Note: the PDK is modified. The flow below ran on ASAP7 with modified .lib files, in which the cells' delays, pin capacitances and power were randomly rescaled. The results are therefore not those of the original ASAP7. The other PDK files (.lef, .gds, wire RC) are unchanged.

[src/rtl/rvc_pkg.sv]
// Shared definitions for the RV32C fetch aligner.
//   HW_W          - halfword width
//   RV32_LEN_MARK - low two bits that mark a 32-bit instruction
//   BUF_HW        - halfword buffer depth
//   is_compressed - true when a halfword starts a 16-bit instruction
package rvc_pkg;

  localparam int unsigned HW_W          = 16;
  localparam logic [1:0]  RV32_LEN_MARK = 2'b11;
  localparam int unsigned BUF_HW        = 3;

  function automatic logic is_compressed(logic [HW_W-1:0] hw);
    return hw[1:0] != RV32_LEN_MARK;
  endfunction

endpackage

[src/rtl/rvc_len_decode.sv]
// Instruction length decode for the two oldest buffered halfwords.
//   count_i - number of valid halfwords in the buffer (0..3)
//   hb0_i   - oldest halfword
//   hb1_i   - next halfword
//   valid_o - a complete instruction is available
//   is_c_o  - that instruction is compressed
//   ir_o    - instruction, compressed ones zero-extended; zero when not valid
//   used_o  - halfwords the instruction occupies (0 when not valid)
module rvc_len_decode
  import rvc_pkg::*;
(
  input  logic [1:0]        count_i,
  input  logic [HW_W-1:0]   hb0_i,
  input  logic [HW_W-1:0]   hb1_i,
  output logic              valid_o,
  output logic              is_c_o,
  output logic [2*HW_W-1:0] ir_o,
  output logic [1:0]        used_o
);

  always_comb begin
    valid_o = 1'b0;
    is_c_o  = 1'b0;
    ir_o    = '0;
    used_o  = 2'd0;
    if (count_i >= 2'd1 && is_compressed(hb0_i)) begin
      valid_o = 1'b1;
      is_c_o  = 1'b1;
      ir_o    = {{HW_W{1'b0}}, hb0_i};
      used_o  = 2'd1;
    end else if (count_i >= 2'd2 && !is_compressed(hb0_i)) begin
      valid_o = 1'b1;
      ir_o    = {hb1_i, hb0_i};
      used_o  = 2'd2;
    end
    // count_i == 1 with a 32-bit marker: wait for the upper half.
  end

endmodule

[src/rtl/rvc_fetch_aligner.sv]
// Halfword aligner between the fetch unit and the RV32I/RV32C decoders.
// Buffers sequential 32-bit fetch words as halfwords and presents one
// instruction (16- or 32-bit) per cycle with its PC. Handles 32-bit
// instructions straddling fetch words and halfword-aligned redirects.
//   iCLK, iRST_N   - clock, async active-low reset
//   iFETCH_DATA    - fetch word, [15:0] at the lower address
//   iFETCH_VALID   - fetch word valid
//   oFETCH_READY   - a fetch word can be taken this cycle
//   iFLUSH         - redirect; iFLUSH_PC is the halfword-aligned target
//   oIR/oIS_C/oPC  - instruction, compressed flag, address
//   oVALID/iREADY  - downstream handshake
module rvc_fetch_aligner
  import rvc_pkg::*;
#(
  parameter int unsigned     PC_W     = 32,
  parameter logic [PC_W-1:0] RESET_PC = '0
) (
  input  logic            iCLK,
  input  logic            iRST_N,
  input  logic [31:0]     iFETCH_DATA,
  input  logic            iFETCH_VALID,
  output logic            oFETCH_READY,
  input  logic            iFLUSH,
  input  logic [PC_W-1:0] iFLUSH_PC,
  output logic [31:0]     oIR,
  output logic            oIS_C,
  output logic [PC_W-1:0] oPC,
  output logic            oVALID,
  input  logic            iREADY
);

  logic [HW_W-1:0] hb_q [BUF_HW];
  logic [HW_W-1:0] hb_d [BUF_HW];
  logic [1:0]      count_q, count_d;
  logic [PC_W-1:0] pc_q, pc_d;
  logic            skip_q, skip_d;

  logic            dec_valid;
  logic            dec_is_c;
  logic [31:0]     dec_ir;
  logic [1:0]      dec_used;

  logic            fetch_ready;
  logic            accept;
  logic            consume;
  logic [1:0]      remain;

  rvc_len_decode u_len_decode (
    .count_i (count_q),
    .hb0_i   (hb_q[0]),
    .hb1_i   (hb_q[1]),
    .valid_o (dec_valid),
    .is_c_o  (dec_is_c),
    .ir_o    (dec_ir),
    .used_o  (dec_used)
  );

  // Ready depends only on registered count, so there is no path from iREADY.
  assign fetch_ready = (count_q <= 2'd1);
  assign accept      = iFETCH_VALID && fetch_ready && !iFLUSH;
  assign consume     = dec_valid && iREADY && !iFLUSH;

  always_comb begin
    hb_d    = hb_q;
    count_d = count_q;
    pc_d    = pc_q;
    skip_d  = skip_q;
    remain  = count_q;
    if (iFLUSH) begin
      count_d = 2'd0;
      pc_d    = iFLUSH_PC;
      // A target in the upper half of a word means its low half is dropped.
      skip_d  = iFLUSH_PC[1];
    end else begin
      if (consume) begin
        remain = count_q - dec_used;
        pc_d   = pc_q + PC_W'({dec_used, 1'b0});
        unique case (dec_used)
          2'd1: begin
            hb_d[0] = hb_q[1];
            hb_d[1] = hb_q[2];
          end
          2'd2: hb_d[0] = hb_q[2];
          default: ;
        endcase
      end
      count_d = remain;
      // Accept implies count_q <= 1, so remain <= 1 and both halves fit.
      if (accept) begin
        if (skip_q) begin
          for (int i = 0; i < BUF_HW; i++) begin
            if (i == int'(remain)) hb_d[i] = iFETCH_DATA[31:16];
          end
          count_d = remain + 2'd1;
          skip_d  = 1'b0;
        end else begin
          for (int i = 0; i < BUF_HW; i++) begin
            if (i == int'(remain))     hb_d[i] = iFETCH_DATA[15:0];
            if (i == int'(remain) + 1) hb_d[i] = iFETCH_DATA[31:16];
          end
          count_d = remain + 2'd2;
        end
      end
    end
  end

  always_ff @(posedge iCLK or negedge iRST_N) begin
    if (!iRST_N) begin
      for (int i = 0; i < BUF_HW; i++) hb_q[i] <= '0;
      count_q <= 2'd0;
      pc_q    <= RESET_PC;
      skip_q  <= RESET_PC[1];
    end else begin
      hb_q    <= hb_d;
      count_q <= count_d;
      pc_q    <= pc_d;
      skip_q  <= skip_d;
    end
  end

  assign oFETCH_READY = fetch_ready;
  assign oVALID       = dec_valid;
  assign oIS_C        = dec_is_c;
  assign oIR          = dec_ir;
  assign oPC          = pc_q;

endmodule
[config.mk]
export PLATFORM = asap7
export DESIGN_NAME = rvc_fetch_aligner
export DESIGN_NICKNAME = d
export VERILOG_FILES = /design/src/rtl/rvc_pkg.sv /design/src/rtl/rvc_len_decode.sv /design/src/rtl/rvc_fetch_aligner.sv
export SDC_FILE = /design/constraint.sdc
export NUM_CORES = 1
export LEC_CHECK = 0
export BUFFER_PORTS_ARGS = -buffer_cell BUFx2_ASAP7_75t_R
export CORE_UTILIZATION = 35
export CORNER = WC
export CTS_CLUSTER_SIZE = 24
export DETAILED_ROUTE_END_ITERATION = 12
export HOLD_SLACK_MARGIN = 15.0
export MAX_ROUTING_LAYER = M5
export PLACE_DENSITY = 0.58
export SYNTH_ARGS = -nofsm -noshare
export SYNTH_HDL_FRONTEND = slang
export SYNTH_SLANG_ARGS = --single-unit
export WC_NLDM_LIB_FILES = /design/modified/asap7sc7p5t_AO_RVT_SS_nldm_211120.lib /design/modified/asap7sc7p5t_INVBUF_RVT_SS_nldm_220122.lib /design/modified/asap7sc7p5t_OA_RVT_SS_nldm_211120.lib /design/modified/asap7sc7p5t_SIMPLE_RVT_SS_nldm_211120.lib /design/modified/asap7sc7p5t_SEQ_RVT_SS_nldm_220123.lib
[constraint.sdc]
# times in ps, capacitances in fF
create_clock -name iCLK -period 2310 [get_ports iCLK]
set_input_delay 462 -clock iCLK [delete_from_list [all_inputs] [get_ports iCLK]]
set_output_delay 462 -clock iCLK [all_outputs]
set_load 2 [all_outputs]
[asap7_excerpts/config.mk]
# Excerpt of asap7/config.mk
# A value set with ?= is a default, which the design's own settings replace.
export DONT_USE_CELLS          = *x1p*_ASAP7* *xp*_ASAP7*
export DONT_USE_CELLS          += SDF* ICG*
export IO_PLACER_H             ?= M4
export IO_PLACER_V             ?= M5
export PLACE_DENSITY ?= 0.60
export MIN_ROUTING_LAYER       ?= M2
export MIN_CLK_ROUTING_LAYER   ?= M4
export MAX_ROUTING_LAYER       ?= M7
[asap7_excerpts/tech.lef]
# Excerpt of asap7/lef/asap7_tech_1x_201209.lef
LAYER M2
  TYPE ROUTING ;
  DIRECTION HORIZONTAL ;
  WIDTH 0.018 ;
  PITCH 0.045 0.036 ;
END M2
LAYER M3
  TYPE ROUTING ;
  DIRECTION VERTICAL ;
  PITCH 0.036 ;
  WIDTH 0.018 ;
END M3
LAYER M4
  TYPE ROUTING ;
  DIRECTION HORIZONTAL ;
  PITCH 0.048 ;
  WIDTH 0.024 ;
END M4
LAYER M5
  TYPE ROUTING ;
  DIRECTION VERTICAL ;
  PITCH 0.048 ;
  WIDTH 0.024 ;
END M5
LAYER M6
  TYPE ROUTING ;
  DIRECTION HORIZONTAL ;
  PITCH 0.064 ;
  WIDTH 0.032 ;
END M6
LAYER M7
  TYPE ROUTING ;
  DIRECTION VERTICAL ;
  PITCH 0.064 ;
  WIDTH 0.032 ;
  TYPE ROUTING ;
  DIRECTION VERTICAL ;
END M7
# Excerpt of asap7/lef/asap7sc7p5t_28_R_1x_220121a.lef
SITE asap7sc7p5t
  CLASS CORE ;
  SIZE 0.054 BY 0.270 ;
END asap7sc7p5t
[asap7_excerpts/setRC.tcl]
# Excerpt of asap7/setRC.tcl
# Resistance in kohm and capacitance in fF, per um of wire. Final timing uses extracted values instead.
set_layer_rc -layer M2 -resistance 4.62311E-02 -capacitance 1.84542E-01
set_layer_rc -layer M3 -resistance 3.63251E-02 -capacitance 1.53955E-01
set_layer_rc -layer M4 -resistance 2.03083E-02 -capacitance 1.89434E-01
set_layer_rc -layer M5 -resistance 1.93005E-02 -capacitance 1.71593E-01
set_layer_rc -layer M6 -resistance 1.18619E-02 -capacitance 1.76146E-01
set_layer_rc -layer M7 -resistance 1.25311E-02 -capacitance 1.47030E-01
set_wire_rc -signal -resistance 3.23151E-02 -capacitance 1.73323E-01
set_wire_rc -clock -resistance 5.13971E-02 -capacitance 1.44549E-01
[asap7_excerpts/modified/cells.lib]
/* modified .lib: these are not the original PDK's values */
/* An excerpt, not the whole library; the values are the modified ones that the flow read. Cells:
   for some kinds of gate, the type with the most total area after synthesis (run 1). It also covers
   part of the worst setup path after layout (run 1). Delay tables are given for some arcs of that
   path, cut to the rows and columns near its slews and loads. Further tables are examples, with
   their first few index points only. All files have the units and conditions of the first. Other
   cells, attributes and tables are omitted. */
/* /design/modified/asap7sc7p5t_AO_RVT_SS_nldm_211120.lib (modified) */
library (asap7sc7p5t_AO_RVT_SS_nldm_211120) {
  delay_model : table_lookup;
  capacitive_load_unit (1,ff);
  leakage_power_unit : "1pW";
  time_unit : "1ps";
  voltage_unit : "1V";
  nom_voltage : 0.63;
  lu_table_template (delay_template_7x7_x1) {
    variable_1 : input_net_transition;
    variable_2 : total_output_net_capacitance;
  }
  power_lut_template (power_template_7x7_x1) {
    variable_1 : input_transition_time;
    variable_2 : total_output_net_capacitance;
  }
  cell (AO21x1_ASAP7_75t_R) {
    area : 0.08748;
    leakage_power () {
      value : 1483.88;
    }
    pin (Y) {
      direction : output;
      function : "(A1 * A2) + (B)";
      max_capacitance : 46.08;
      timing () {
        related_pin : "A1";
        timing_sense : positive_unate;
        timing_type : combinational;
        cell_rise (delay_template_7x7_x1) {
          index_1 ("5, 10");
          index_2 ("0.72, 1.44");
          values ( \
            "20.3602, 24.6927", \
            "21.4021, 25.7372" \
          );
        }
      }
      internal_power () {
        related_pin : "B";
        when : "(!A1 * !A2)";
        rise_power (power_template_7x7_x1) {
          index_1 ("5, 10, 20");
          index_2 ("0.72, 1.44");
          values ( \
            "0.0883471, 0.0912453", \
            "0.085788, 0.0887983", \
            "0.0810828, 0.0837463" \
          );
        }
      }
    }
    pin (A1) {
      direction : input;
      capacitance : 0.627697;
    }
    pin (A2) {
      direction : input;
      capacitance : 0.644467;
    }
    pin (B) {
      direction : input;
      capacitance : 0.645552;
    }
  }
}
/* /design/modified/asap7sc7p5t_INVBUF_RVT_SS_nldm_220122.lib (modified) */
library (asap7sc7p5t_INVBUF_RVT_SS_nldm_211120) {
  lu_table_template (delay_template_7x7_x1) {
    variable_1 : input_net_transition;
    variable_2 : total_output_net_capacitance;
  }
  cell (BUFx2_ASAP7_75t_R) {
    area : 0.0729;
    leakage_power () {
      value : 961.809;
    }
    pin (Y) {
      direction : output;
      function : "A";
      max_capacitance : 92.16;
      timing () {
        related_pin : "A";
        timing_sense : positive_unate;
        timing_type : combinational;
        cell_fall (delay_template_7x7_x1) {
          index_1 ("10, 20");
          index_2 ("1.44, 2.88, 5.76");
          values ( \
            "25.8211, 29.8975, 36.859", \
            "29.0034, 33.0942, 40.0463" \
          );
        }
      }
    }
    pin (A) {
      direction : input;
      capacitance : 0.59767;
    }
  }
  cell (INVx1_ASAP7_75t_R) {
    area : 0.04374;
    leakage_power () {
      value : 403.08;
    }
    pin (Y) {
      direction : output;
      function : "!A";
      max_capacitance : 46.08;
      timing () {
        related_pin : "A";
        timing_sense : negative_unate;
        timing_type : combinational;
        cell_fall (delay_template_7x7_x1) {
          index_1 ("160, 320");
          index_2 ("5.76, 11.52, 23.04");
          values ( \
            "64.3509, 91.0442, 133.802", \
            "88.6396, 126.429, 180.094" \
          );
        }
      }
    }
    pin (A) {
      direction : input;
      capacitance : 0.636643;
    }
  }
}
/* /design/modified/asap7sc7p5t_OA_RVT_SS_nldm_211120.lib (modified) */
library (asap7sc7p5t_OA_RVT_SS_nldm_211120) {
  lu_table_template (delay_template_7x7_x1) {
    variable_1 : input_net_transition;
    variable_2 : total_output_net_capacitance;
  }
  power_lut_template (power_template_7x7_x1) {
    variable_1 : input_transition_time;
    variable_2 : total_output_net_capacitance;
  }
  cell (OA21x2_ASAP7_75t_R) {
    area : 0.10206;
    leakage_power () {
      value : 1672.11;
    }
    pin (Y) {
      direction : output;
      function : "(A1 * B) + (A2 * B)";
      max_capacitance : 92.16;
      timing () {
        related_pin : "A2";
        timing_sense : positive_unate;
        timing_type : combinational;
        cell_rise (delay_template_7x7_x1) {
          index_1 ("20, 40, 80");
          index_2 ("23.04, 46.08, 92.16");
          values ( \
            "110.557, 187.389, 340.806", \
            "117.046, 193.887, 347.32", \
            "127.48, 204.326, 357.772" \
          );
        }
      }
      internal_power () {
        related_pin : "B";
        when : "(!A1 * A2)";
        rise_power (power_template_7x7_x1) {
          index_1 ("5, 10");
          index_2 ("1.44, 2.88, 5.76");
          values ( \
            "0.181703, 0.189685, 0.197122", \
            "0.179161, 0.186862, 0.194427" \
          );
        }
      }
    }
    pin (A1) {
      direction : input;
      capacitance : 0.630996;
    }
    pin (A2) {
      direction : input;
      capacitance : 0.667797;
    }
    pin (B) {
      direction : input;
      capacitance : 0.653878;
    }
  }
}
/* /design/modified/asap7sc7p5t_SIMPLE_RVT_SS_nldm_211120.lib (modified) */
library (asap7sc7p5t_SIMPLE_RVT_SS_nldm_211120) {
  lu_table_template (delay_template_7x7_x1) {
    variable_1 : input_net_transition;
    variable_2 : total_output_net_capacitance;
  }
  cell (AND2x2_ASAP7_75t_R) {
    area : 0.08748;
    leakage_power () {
      value : 1309.91;
    }
    pin (Y) {
      direction : output;
      function : "(A * B)";
      max_capacitance : 92.16;
      timing () {
        related_pin : "B";
        timing_sense : positive_unate;
        timing_type : combinational;
        cell_fall (delay_template_7x7_x1) {
          index_1 ("80, 160, 320");
          index_2 ("1.44, 2.88, 5.76");
          values ( \
            "32.7923, 35.9665, 41.1387", \
            "42.4182, 45.834, 51.3054", \
            "55.1447, 59.0289, 64.9688" \
          );
        }
      }
    }
    pin (A) {
      direction : input;
      capacitance : 0.545945;
    }
    pin (B) {
      direction : input;
      capacitance : 0.598273;
    }
  }
  cell (FAx1_ASAP7_75t_R) {
    area : 0.20412;
    leakage_power () {
      value : 2184.29;
    }
    pin (CON) {
      direction : output;
      function : "(!A * !B) + (!A * !CI) + (!B * !CI)";
      max_capacitance : 46.08;
      timing () {
        related_pin : "A";
        timing_sense : negative_unate;
        timing_type : combinational;
        cell_rise (delay_template_7x7_x1) {
          index_1 ("5, 10, 20");
          index_2 ("0.72, 1.44");
          values ( \
            "29.0241, 38.3092", \
            "30.7195, 40.033", \
            "33.7142, 43.0608" \
          );
        }
      }
    }
    pin (SN) {
      direction : output;
      function : "(A * B * !CI) + (A * !B * CI) + (!A * B * CI) + (!A * !B * !CI)";
      max_capacitance : 46.08;
    }
    pin (A) {
      direction : input;
      capacitance : 2.35399;
    }
    pin (B) {
      direction : input;
      capacitance : 2.57568;
    }
    pin (CI) {
      direction : input;
      capacitance : 1.95454;
    }
  }
  cell (NAND2x1_ASAP7_75t_R) {
    area : 0.08748;
    leakage_power () {
      value : 785.323;
    }
    pin (Y) {
      direction : output;
      function : "(!A) + (!B)";
      max_capacitance : 46.08;
      timing () {
        related_pin : "A";
        timing_sense : negative_unate;
        timing_type : combinational;
        cell_rise (delay_template_7x7_x1) {
          index_1 ("5, 10, 20");
          index_2 ("0.72, 1.44");
          values ( \
            "10.4164, 13.7193", \
            "11.5605, 14.8918", \
            "14.0223, 17.3334" \
          );
        }
      }
    }
    pin (A) {
      direction : input;
      capacitance : 1.23936;
    }
    pin (B) {
      direction : input;
      capacitance : 1.23875;
    }
  }
  cell (NOR2x1_ASAP7_75t_R) {
    area : 0.08748;
    leakage_power () {
      value : 1379.58;
    }
    pin (Y) {
      direction : output;
      function : "(!A * !B)";
      max_capacitance : 46.08;
      timing () {
        related_pin : "B";
        timing_sense : negative_unate;
        timing_type : combinational;
        cell_rise (delay_template_7x7_x1) {
          index_1 ("80, 160");
          index_2 ("2.88, 5.76");
          values ( \
            "30.8503, 44.4105", \
            "39.3516, 57.3514" \
          );
        }
      }
    }
    pin (A) {
      direction : input;
      capacitance : 0.949607;
    }
    pin (B) {
      direction : input;
      capacitance : 0.965211;
    }
  }
  cell (OR4x1_ASAP7_75t_R) {
    area : 0.10206;
    leakage_power () {
      value : 588.781;
    }
    pin (Y) {
      direction : output;
      function : "(A) + (B) + (C) + (D)";
      max_capacitance : 46.08;
      timing () {
        related_pin : "A";
        timing_sense : positive_unate;
        timing_type : combinational;
        cell_rise (delay_template_7x7_x1) {
          index_1 ("5, 10, 20");
          index_2 ("0.72, 1.44");
          values ( \
            "19.7199, 24.7117", \
            "21.6369, 26.6297", \
            "25.2538, 30.257" \
          );
        }
      }
    }
    pin (A) {
      direction : input;
      capacitance : 0.731264;
    }
    pin (B) {
      direction : input;
      capacitance : 0.673042;
    }
    pin (C) {
      direction : input;
      capacitance : 0.667726;
    }
    pin (D) {
      direction : input;
      capacitance : 0.692929;
    }
  }
  cell (TIEHIx1_ASAP7_75t_R) {
    area : 0.04374;
    leakage_power () {
      value : 1.15109;
    }
    pin (H) {
      direction : output;
      function : "1";
    }
  }
  cell (XNOR2x2_ASAP7_75t_R) {
    area : 0.16038;
    leakage_power () {
      value : 3378.36;
    }
    pin (Y) {
      direction : output;
      function : "(A * B) + (!A * !B)";
      max_capacitance : 92.16;
      timing () {
        related_pin : "A";
        timing_sense : positive_unate;
        timing_type : combinational;
        when : "B";
        cell_rise (delay_template_7x7_x1) {
          index_1 ("5, 10, 20");
          index_2 ("1.44, 2.88, 5.76");
          values ( \
            "23.2026, 27.4847, 34.8834", \
            "24.1656, 28.4491, 35.8485", \
            "26.0634, 30.3391, 37.7408" \
          );
        }
      }
    }
    pin (A) {
      direction : input;
      capacitance : 1.16383;
    }
    pin (B) {
      direction : input;
      capacitance : 1.10784;
    }
  }
}
/* /design/modified/asap7sc7p5t_SEQ_RVT_SS_nldm_220123.lib (modified) */
library (asap7sc7p5t_SEQ_RVT_SS_nldm_220123) {
  lu_table_template (delay_template_7x7) {
    variable_1 : input_net_transition;
    variable_2 : total_output_net_capacitance;
  }
  power_lut_template (passive_power_template_7x1) {
    variable_1 : input_transition_time;
  }
  cell (DFFASRHQNx1_ASAP7_75t_R) {
    area : 0.37908;
    leakage_power () {
      value : 2722.99;
    }
    pin (QN) {
      direction : output;
      function : "IQN";
      max_capacitance : 46.08;
      timing () {
        related_pin : "CLK";
        timing_sense : non_unate;
        timing_type : rising_edge;
        cell_fall (delay_template_7x7) {
          index_1 ("20, 40");
          index_2 ("5.76, 11.52");
          values ( \
            "133.877, 167.54", \
            "140.984, 174.683" \
          );
        }
      }
    }
    pin (CLK) {
      direction : input;
      capacitance : 0.464361;
      internal_power () {
        when : "(!D * !RESETN * !SETN * !QN)";
        rise_power (passive_power_template_7x1) {
          index_1 ("5, 10, 20");
          values ( \
            "0.278071, 0.276012, 0.27275" \
          );
        }
      }
    }
    pin (D) {
      direction : input;
      capacitance : 0.564758;
    }
    pin (RESETN) {
      direction : input;
      capacitance : 0.753307;
    }
    pin (SETN) {
      direction : input;
      capacitance : 1.09826;
    }
    ff (IQN,IQNN) {
      clear : "!SETN";
      clocked_on : "CLK";
      next_state : "!D";
      preset : "!RESETN";
    }
  }
}
Results with the modified .lib:
After elaboration in Yosys (flattened, before gate mapping)
Index checks and enable logic that the tools add are counted.

cells by class
  $lt $le $gt $ge = 3
  mux-type cells = 30
  equality and inequality tests = 8
  add/subtract/negate cells = 5
  bitwise operators = 1
  reduce and logical (&&, ||, !) cells = 14

operators with widths
  cell                                                                              number
  16-bit two-way mux                                                                10
  32-bit two-way mux                                                                5
  48-bit two-way mux                                                                2
  32-bit by 3-bit adder with 32-bit output                                          1
  2-bit by 32-bit equality test with 1-bit output, first input constant             1
  32-bit zero test                                                                  1
  16-bit one-hot mux with 2 select lines                                            1
  2-bit two-way mux                                                                 7
  1-bit logical AND                                                                 6
  2-bit nonzero test                                                                3
  1-bit two-way mux                                                                 5
  2-bit equality test, first input constant                                         2
  4-bit AND reduction                                                               1
  2-bit by 1-bit adder with 3-bit output, second input constant                     1
  2-bit by 3-bit equality test with 1-bit output, first input constant              1
  2-bit by 1-bit adder with 2-bit output, second input constant                     1
  2-bit adder, second input constant                                                1
  2-bit by 1-bit equality test with 1-bit output, second input constant             1
  2-bit equality test, second input constant                                        1
  2-bit by 1-bit >= comparator with 1-bit output, second input constant             1
  2-bit >= comparator, second input constant                                        1
  2-bit by 1-bit less-or-equal comparator with 1-bit output, second input constant  1
  1-bit zero test                                                                   2
  2-bit zero test                                                                   1
  other kinds (4)                                                                   4

storage, ports and cells
  register bits = 83
  logic and storage cells = 67
  bits of input ports = 69
  output and inout port bits = 67

Logic depth before layout (Yosys ltp)
Gate-level depths: netlist (run 1).

  word-level depth = 14
  gate-level depth with buffers = 12
  mapped depth without buffers = 9

Hierarchy
From an unflattened synthesis (run 1), not the netlist that was laid out.

unflattened totals
  cells, all modules = 846
  area, all modules = 105.355 um^2

modules (own cells, without submodules)
  module             seq. area each (um^2)  instances  cells an instance  area an instance (um^2)
  rvc_fetch_aligner  31.464                 1          803                100.850
  rvc_len_decode     0.000                  1          43                 4.505

Worst setup path before layout (run 1)
OpenSTA, ideal clock, no wires.

  path kind = reg2out
  start point = register count_q[1]
  end point = output oIR[22]
  arrival = 377.4 ps
  required time = 1848.0 ps
  setup slack = 1470.6 ps
  path buffers = 3
  stages on the path, launching flop included = 6
  cell sequence = DFFASRHQNx1 BUFx2 OR3x1 BUFx2 BUFx2 NOR2x1

between the ends
  longest elaborated chain between the ends = 4
  elaborated cells on any way between the ends = 6
  those cells by class = order compare (2); mux (2); reduce/logical (2)

ends and longest elaborated chain
  item                      line                      text
  start: declaration        rvc_fetch_aligner.sv:34   logic [1:0] count_q, count_d;
  start signal: assignment  rvc_fetch_aligner.sv:115  count_q <= count_d;
  2-bit >= comparator       rvc_len_decode.sv:31      end else if (count_i >= 2'd2 && !is_compressed(hb0_i)) begin
  1-bit logical AND         rvc_len_decode.sv:31
  32-bit two-way mux        rvc_len_decode.sv:31
  32-bit two-way mux (*)    rvc_len_decode.sv:26      if (count_i >= 2'd1 && is_compressed(hb0_i)) begin
  end: declaration          rvc_fetch_aligner.sv:25   output logic [31:0] oIR,

Every way passes the cells marked *; elsewhere a longest branch is shown, timed or not.

Worst setup path after layout (run 1)
  start point = register hb_q[33] (netlist name)
  end point = output oIR[8]

between the ends
  longest elaborated chain between the ends = 5
  elaborated cells on any way between the ends = 6
  those cells by class = eq/ne (1); mux (2); reduce/logical (3)

ends and longest elaborated chain
  item                       line                      text
  start: declaration         rvc_fetch_aligner.sv:32   logic [HW_W-1:0] hb_q [BUF_HW];
  start signal: assignment   rvc_fetch_aligner.sv:114  hb_q <= hb_d;
  2-bit inequality test (*)  rvc_pkg.sv:13             return hw[1:0] != RV32_LEN_MARK;
  1-bit zero test            rvc_len_decode.sv:31
  1-bit logical AND          rvc_len_decode.sv:31
  32-bit two-way mux         rvc_len_decode.sv:31
  32-bit two-way mux (*)     rvc_len_decode.sv:26

Marked as above.

The excerpt's cells in the synthesized netlist (run 1)
cells by type
  library cell                   number  area of all instances (um^2)
  DFFASRHQNx1                    83      31.464
  AO21x1                         85      7.436
  OA21x2                         68      6.940
  NOR2x1                         64      5.599
  BUFx2                          59      4.301
  AND2x2                         39      3.412
  XNOR2x2                        20      3.208
  NAND2x1                        35      3.062
  INVx1                          65      2.843
  OR4x1                          23      2.347
  FAx1                           1       0.204
  TIEHIx1                        1       0.044
  types not in the excerpt (18)  158     19.012
  total                          701     89.871

Slew, load and delay along the final worst setup path (run 1)
Loads are pin plus wire capacitance. Wire resistance can move a delay away from a plain table lookup.

launch
  path kind = reg2out
  clock arrival at the launching flip-flop = 86.1 ps

arc by arc
  library cell  timing arc  transitions   wire delay to the input (ps)  input slew (ps)  fanout  output load (fF)  cell delay (ps)
  DFFASRHQNx1   CLK -> QN   rise -> fall  0.0                           37.5             8       8.17              153.3
  NOR2x1        B -> Y      fall -> rise  2.1                           118.2            6       5.67              49.8
  OA21x2        A2 -> Y     rise -> rise  0.5                           70.6             19      25.65             131.5
  INVx1         A -> Y      rise -> fall  2.3                           208.3            13      11.37             100.3
  AND2x2        B -> Y      fall -> fall  1.0                           120.1            1       0.67              35.8
  BUFx2         A -> Y      fall -> fall  0.1                           10.2             1       2.22              28.0

end of the path
  arrival = 591.1 ps
  required time = 1848.0 ps
  setup slack = 1256.9 ps

Results with the modified .lib:
==> metrics.cfg, run 1 <==
[sta]
relSlewSlack_pct = 19.1
fin_setup_tns_ps = 0
hold_viol = 0
rsz0062_at_grt = no
min_period_over_period_pct = 45.6
finClkSkew_ps = 7.61
finalMaxSlewViolations = 0
setup_violations = 0
clock.fmax_mhz = 950
worst_pin_slew_ps = 259
min_period_ps = 1053

[yosys]
postSynthCellCount = 701
netlist.area_leader.share_pct = 35.0
synth.ff_latch_count = 83
yosys_warnings = 1
syn_area_per_cell_um2 = 0.128
ys_top_cells_by_area = DFFASRHQNx1 35%, AO21x1 8.3%, OA21x2 7.7%, NOR2x1 6.2%, BUFx2 4.8%
yosys.area.top_type = DFFASRHQNx1
ys_types = 30
syn-cell-area_um2 = 89.9
synth_seq_area_share_pct = 35.0

[worst_setup_path]
cp_data_arrival_time_ps = 591
worstPathRequired_ps = 1848
endpoint_kind = primary output
critPathKind = flip-flop to primary output
start_kind = flip-flop
path_max_fanout = 19

[clock_network]
ctsResizeCount = 0
clk_pin_slew_ps = 43
clock_sinks = 83
cts_buffers = 9
root_buffer = BUFx4
clk_path_buf_depth = 2
post-cts-setup-buffer-count = 0
htree_num_levels = 3
cts_tree = built
postCtsHoldBufs = 0
clock_latency_ps = 89

[global_route]
grt_pass1_wl_um = 3730
grt_pass1_vias = 6641
grt_max_degree = 46
overflow = 0
grt_usage_pct = 11.9

[layout]
drive_gt1_share_pct = 36.9
final_cell_mix = 143 x BUFx2, 85 x AO21x1, 83 x DFFASRHQNx1, 83 x TIEHIx1, 68 x OA21x2
post-route-cell-area_um2 = 105
finalNetCount = 950
post-route-util_pct = 41.3
diodes = 0
fillers = 1362
final_common_cell = BUFx2
area_growth_pct = 16.9

[route]
route.m4.wl_um = 244
wl_m2_um = 1020
route.vias.total = 7423
m3_wirelength_um = 1150
drtIter0Drc = 246
ant_nets = 0
drc = 0
post_drt_wl_per_cell_um = 2.47
firstDrtPassIters = 4
via_per_inst = 7.40
wl_um = 2470

[power]
switching_share_pct = 36.3
vdd_drop_max_mv = 0.407
p_leak_nw = 708
power.density_nw_per_um2 = 1250
internal-power_w = 0.0000831
comb_power_share_pct = 38.1
sequentialPowerShare_pct = 45.1
pwr-share-clk_pct = 16.8
p_sw_w = 0.0000477

[placement]
gp_congestion = 0.571
portBuffers = 135
placed_area_um2 = 103
dpl.hpwl_um = 1680

[die]
die_w_um = 18.0
coreArea_um2 = 255
dieArea_um2 = 325
die_h_um = 18.0
ioPinCount = 136
initial_core_util_pct = 35.3
rows = 59

[outcome]
status = complete, no violations

[flow_run]
cap_viol_max_count = 0

[worst_hold_path]
hp-class = flip-flop to flip-flop

Yosys cell counts (all sizes together):
cell / instances
AO21: 86
DFFASRHQN: 83
OA21: 68
INV: 65
NOR2: 64
BUF: 60
AND2: 39
NAND2: 35
OA211: 26
OR3: 26
AO221: 24
OR4: 23
XNOR2: 22
AOI211: 15
AND5: 13
OAI21: 10
AOI21: 9
OR2: 9
AND3: 7
OR5: 7
AND4: 2
AO32: 2
AOI22: 2
AO22: 1
AO31: 1
FA: 1
TIEHI: 1
logic make-up after synthesis:
group | synth area share (%)
AOI/OAI and AO/OA | 29.8
and+or+nand+nor | 23.0
buffers and inverters | 8.05
DFF | 35.0
xor gates and xnor gates | 3.96
adders and majority gates | 0.227
other | 0.0487
cell type report:
type	count	area [um2]	share of cell area, %
Sequential cell	83	31.5	29.9
Clock buffer	9	0.919	0.874
Timing Repair Buffer	146	10.7	10.2
Tap cell	118	3.44	3.27
Tie cell	83	3.63	3.45
Inverter	65	2.86	2.72
Multi-Input combinational cell	492	51.1	48.7
Clock inverter	7	0.919	0.874
path summary, 6_finish.rpt:
kind / from / slack (ps) / depth (start not counted) / endpoint
worst max-delay path: hb_q[33]$_DFFE_PN0N_ / 1257 / 5 / oIR[8]
worst min-delay path: oPC[0]$_DFFE_PN0P_ / 94 / 2 / oPC[0]$_DFFE_PN0P_
worst max register to register: count_q[1]$_DFF_PN0_ / 1468 / 10 / oPC[29]$_DFFE_PN0P_
worst min register to register: oPC[0]$_DFFE_PN0P_ / 94 / 2 / oPC[0]$_DFFE_PN0P_
max in group asynchronous: iRST_N / 1692 / 2 / hb_q[9]$_DFFE_PN0P_
min in group asynchronous: iRST_N / 399 / 1 / oPC[20]$_DFFE_PN0P_
registers in the layout (all words and copies together), names as in the netlist:
register and flops:
count_q 2, hb_q 48, oPC 32, skip_q 1
through the flow:
stage | total power (W) | std cells | setup WS (ps) | hold slack, ps
after global placement | 0.000110 | 987 | 1323 | 95.1
final | 0.000132 | 1003 | 1257 | 94.3
after CTS | 0.000132 | 1003 | 1263 | 95.6
after detailed placement | 0.000110 | 987 | 1321 | 95.9
after floorplan | 0.000100 | 783 | 1471 | 89.2
after global routing | 0.000136 | 1003 | 1241 | 101
critical path, cell delays in order (launching register included):
cell	delay, ps
DFFASRHQNx1	153
NOR2x1	50
OA21x2	132
INVx1	100
AND2x2	36
BUFx2	28
routing by layer:
metal | vias up | GRT usage (%) | share of wire, %
M7 | - | - | 0
M6 | 0 | - | 0
M5 | 0 | 1.57 | 2.3
M4 | 63 | 2.46 | 9.9
M3 | 506 | 17.7 | 47
M2 | 4120 | 23.0 | 41
M1 | 2734 | - | -
power by group through the flow:
stage | clock network [W] | registers, W | logic [W]
after detailed placement | 0 | 0.0000604 | 0.0000499
after CTS | 0.0000226 | 0.0000593 | 0.0000500
after global routing | 0.0000235 | 0.0000600 | 0.0000523
after global placement | 0 | 0.0000605 | 0.0000497
after floorplan | 0 | 0.0000580 | 0.0000423
final | 0.0000221 | 0.0000594 | 0.0000501
(Power assumes the default switching activity.)
==> run 2, diff against run 1 <==
--- a/config.mk
+++ b/config.mk
@@ -12,7 +12,7 @@
 export DETAILED_ROUTE_END_ITERATION = 12
 export HOLD_SLACK_MARGIN = 15.0
 export MAX_ROUTING_LAYER = M5
-export PLACE_DENSITY = 0.58
+export PLACE_DENSITY = 0.6
 export SYNTH_ARGS = -nofsm -noshare
 export SYNTH_HDL_FRONTEND = slang
 export SYNTH_SLANG_ARGS = --single-unit
==> constraint.sdc (replaced) <==
# times in ps, capacitances in fF
create_clock -name iCLK -period 940 [get_ports iCLK]
set_input_delay 188 -clock iCLK [delete_from_list [all_inputs] [get_ports iCLK]]
set_output_delay 188 -clock iCLK [all_outputs]
set_load 2 [all_outputs]
Results with the modified .lib:
==> run 2 against run 1 <==
  * Core utilization barely moved
  * Sequential share of layout area about the same
  * Clock power grew to 2.7 times the previous value
  * Power up 150%
  * Via count grew 0.44%
  * Register-to-register slack worse by 1300 ps
  * Count of clock-buffer cells in the layout grew 5
  * First-iteration DRC count fell by 29%
  * Die area stayed put
  * Critical path depth unchanged
  * Largest power group unchanged
  * Cell count about the same
==> metrics.cfg, run 2 (synthesis gave the netlist of run 1 again) <==
[placement]
dpl.hpwl_um = 1680  ; about the same
portBuffers = 135  ; unchanged
dp.cells = 986  ; was 987
gp_congestion = 0.567  ; was 0.571

[layout]
stdcell_count = 1002  ; was 1003
largest_register_ff_count = 48  ; unchanged
final_cell_mix = 141 x BUFx2, 85 x AO21x1, 83 x DFFASRHQNx1, 83 x TIEHIx1, 68 x OA21x2  ; was 143 x BUFx2, 85 x AO21x1, 83 x DFFASRHQNx1, 83 x TIEHIx1, 68 x OA21x2
diodes = 0  ; unchanged
multiInputGateArea_um2 = 51.1  ; unchanged
regMostFlops = hb_q  ; unchanged
area_growth_pct = 16.9  ; about the same
post-route-util_pct = 41.3  ; about the same
finalNetCount = 949  ; was 950
final_common_cell = BUFx2  ; unchanged
regArea_um2 = 31.5  ; unchanged
fillers = 1404  ; was 1362
drive_gt1_share_pct = 36.9  ; about the same

[power]
p_leak_nw = 710  ; was 708 nW
total_power_w = 0.000329  ; was 0.000132 W
vdd_drop_max_mv = 1.07  ; was 0.407 mV
power.density_nw_per_um2 = 3130  ; was 1250 nW/um2

[sta]
finalMaxSlewViolations = 0  ; unchanged
rsz0062_at_grt = no  ; unchanged
finClkSkew_ps = 7.02  ; was 7.61 ps
min_period_ps = 798
hold_viol = 0  ; unchanged
worst_pin_slew_ps = 230  ; was 259 ps
clock.fmax_mhz = 1250
whs_ps = 93.5  ; was 94.3 ps
relSlewSlack_pct = 28.1  ; was 19.1%
setup_violations = 0  ; unchanged
min_period_over_period_pct = 84.9
fin_setup_tns_ps = 0  ; unchanged

[global_route]
grt_pass1_wl_um = 3700  ; was 3730 um
overflow = 0  ; unchanged
grt_pass1_vias = 6786  ; was 6641
grt_max_degree = 54  ; was 46
grt_usage_pct = 11.7  ; was 11.9%

[worst_setup_path]
crit_family = buffers and inverters  ; was flip-flops
cp_cell_sequence = BUFx2, OA21x2, INVx1, AND2x2, BUFx2  ; was NOR2x1, OA21x2, INVx1, AND2x2, BUFx2
worstPathRequired_ps = 752  ; was 1848 ps
endpoint_kind = primary output  ; unchanged
critPathKind = flip-flop to primary output  ; unchanged
slowest_stage = OA21x2  ; was DFFASRHQNx1
cp_common_cell = BUFx2
start_kind = flip-flop  ; unchanged
critical_path.max_stage_delay_ps = 139  ; was 153 ps
cp_data_arrival_time_ps = 610  ; was 591 ps
path_buf_inv = 3  ; was 2
path_max_fanout = 20  ; was 19

[route]
route.vias.total = 7456  ; was 7423
firstDrtPassIters = 4  ; unchanged
ant_nets = 0  ; unchanged
via_per_inst = 7.44  ; was 7.40
post_drt_wl_per_cell_um = 2.45  ; was 2.47 um
wl_um = 2460  ; was 2470 um
drc = 0  ; unchanged
drtIter0Drc = 175  ; was 246

[clock_network]
clock_latency_ps = 86  ; was 89 ps
post-cts-setup-buffer-count = 0  ; unchanged
htree_num_levels = 3  ; unchanged
clock_sinks = 83  ; unchanged
ctsResizeCount = 0  ; unchanged
postCtsHoldBufs = 0  ; unchanged
cts_buffers = 9  ; unchanged
clk_pin_slew_ps = 35  ; was 43 ps
root_buffer = BUFx4  ; unchanged
clk_path_buf_depth = 2  ; unchanged
cts_tree = built  ; unchanged

[worst_hold_path]
hp-class = flip-flop to flip-flop  ; unchanged

[die]
die_w_um = 18.0  ; unchanged
coreArea_um2 = 255  ; unchanged
initial_core_util_pct = 35.3  ; unchanged
ioPinCount = 136  ; unchanged
die_h_um = 18.0  ; unchanged
dieArea_um2 = 325  ; unchanged
rows = 59  ; unchanged

[flow_run]
cap_viol_max_count = 0  ; unchanged

[outcome]
status = complete, no violations  ; unchanged

-- run 2: stage by stage --
step           setup WS [ps]  cell area, um2
4_1_cts                  145             105
3_3_place_gp             174             103
2_1_floorplan            144            93.5
5_1_grt                  121             105
6_report                 142             105
3_5_place_dp             170             103
-- run 2: worst paths after layout --
path / to / slack [ps] / startpoint / cells past startpoint
worst min register to register: hb_q[45]$_DFFE_PN0N_ / 94 / hb_q[45]$_DFFE_PN0N_ / 1
worst max-delay path: oIR[9] / 142 / count_q[1]$_DFF_PN0_ / 5
worst min-delay path: hb_q[45]$_DFFE_PN0N_ / 94 / hb_q[45]$_DFFE_PN0N_ / 1
max in group asynchronous: hb_q[12]$_DFFE_PN0P_ / 622 / iRST_N / 2
worst max register to register: oPC[29]$_DFFE_PN0P_ / 209 / count_q[0]$_DFF_PN0_ / 9
min in group asynchronous: oPC[20]$_DFFE_PN0P_ / 121 / iRST_N / 1
-- run 2: report_power, final --
part | total [W] | internal, W | switching (W) | leakage, nW
clock network | 0.0000606 | 0.0000293 | 0.0000313 | 16.4
logic | 0.000122 | 0.0000623 | 0.0000592 | 555
registers | 0.000146 | 0.000123 | 0.0000228 | 139
-- run 2: cell type report --
type                       instances  area share (%)
sequential                        83            30.0
tap                              118            3.28
multi-input combinational        492            48.7
tie                               83            3.46
inverter                          65            2.72
clock inverter                     2           0.180
clock buffer                      14            1.57
timing repair buffer             145            10.2
-- run 2: metal layers --
layer | up-vias | wire, um | track usage [%] | part of all wire (%)
M3 | 515 | 1160 | 17.6 | 47
M5 | 0 | 69 | 1.87 | 2.8
M4 | 70 | 252 | 2.57 | 10
M7 | - | 0 | - | 0
M6 | 0 | 0 | - | 0
M2 | 4139 | 978 | 22.1 | 40
M1 | 2732 | - | - | -
-- run 2: worst register-to-register path: cells and delay by family, from the launching register on --
kind,cells,stage delay [ps]
adders and majority gates,1,59
AOI/OAI and AO/OA,1,27
and+or+nand+nor,5,412
buffers and inverters,1,27
xor gates and xnor gates,1,17
DFF,1,160
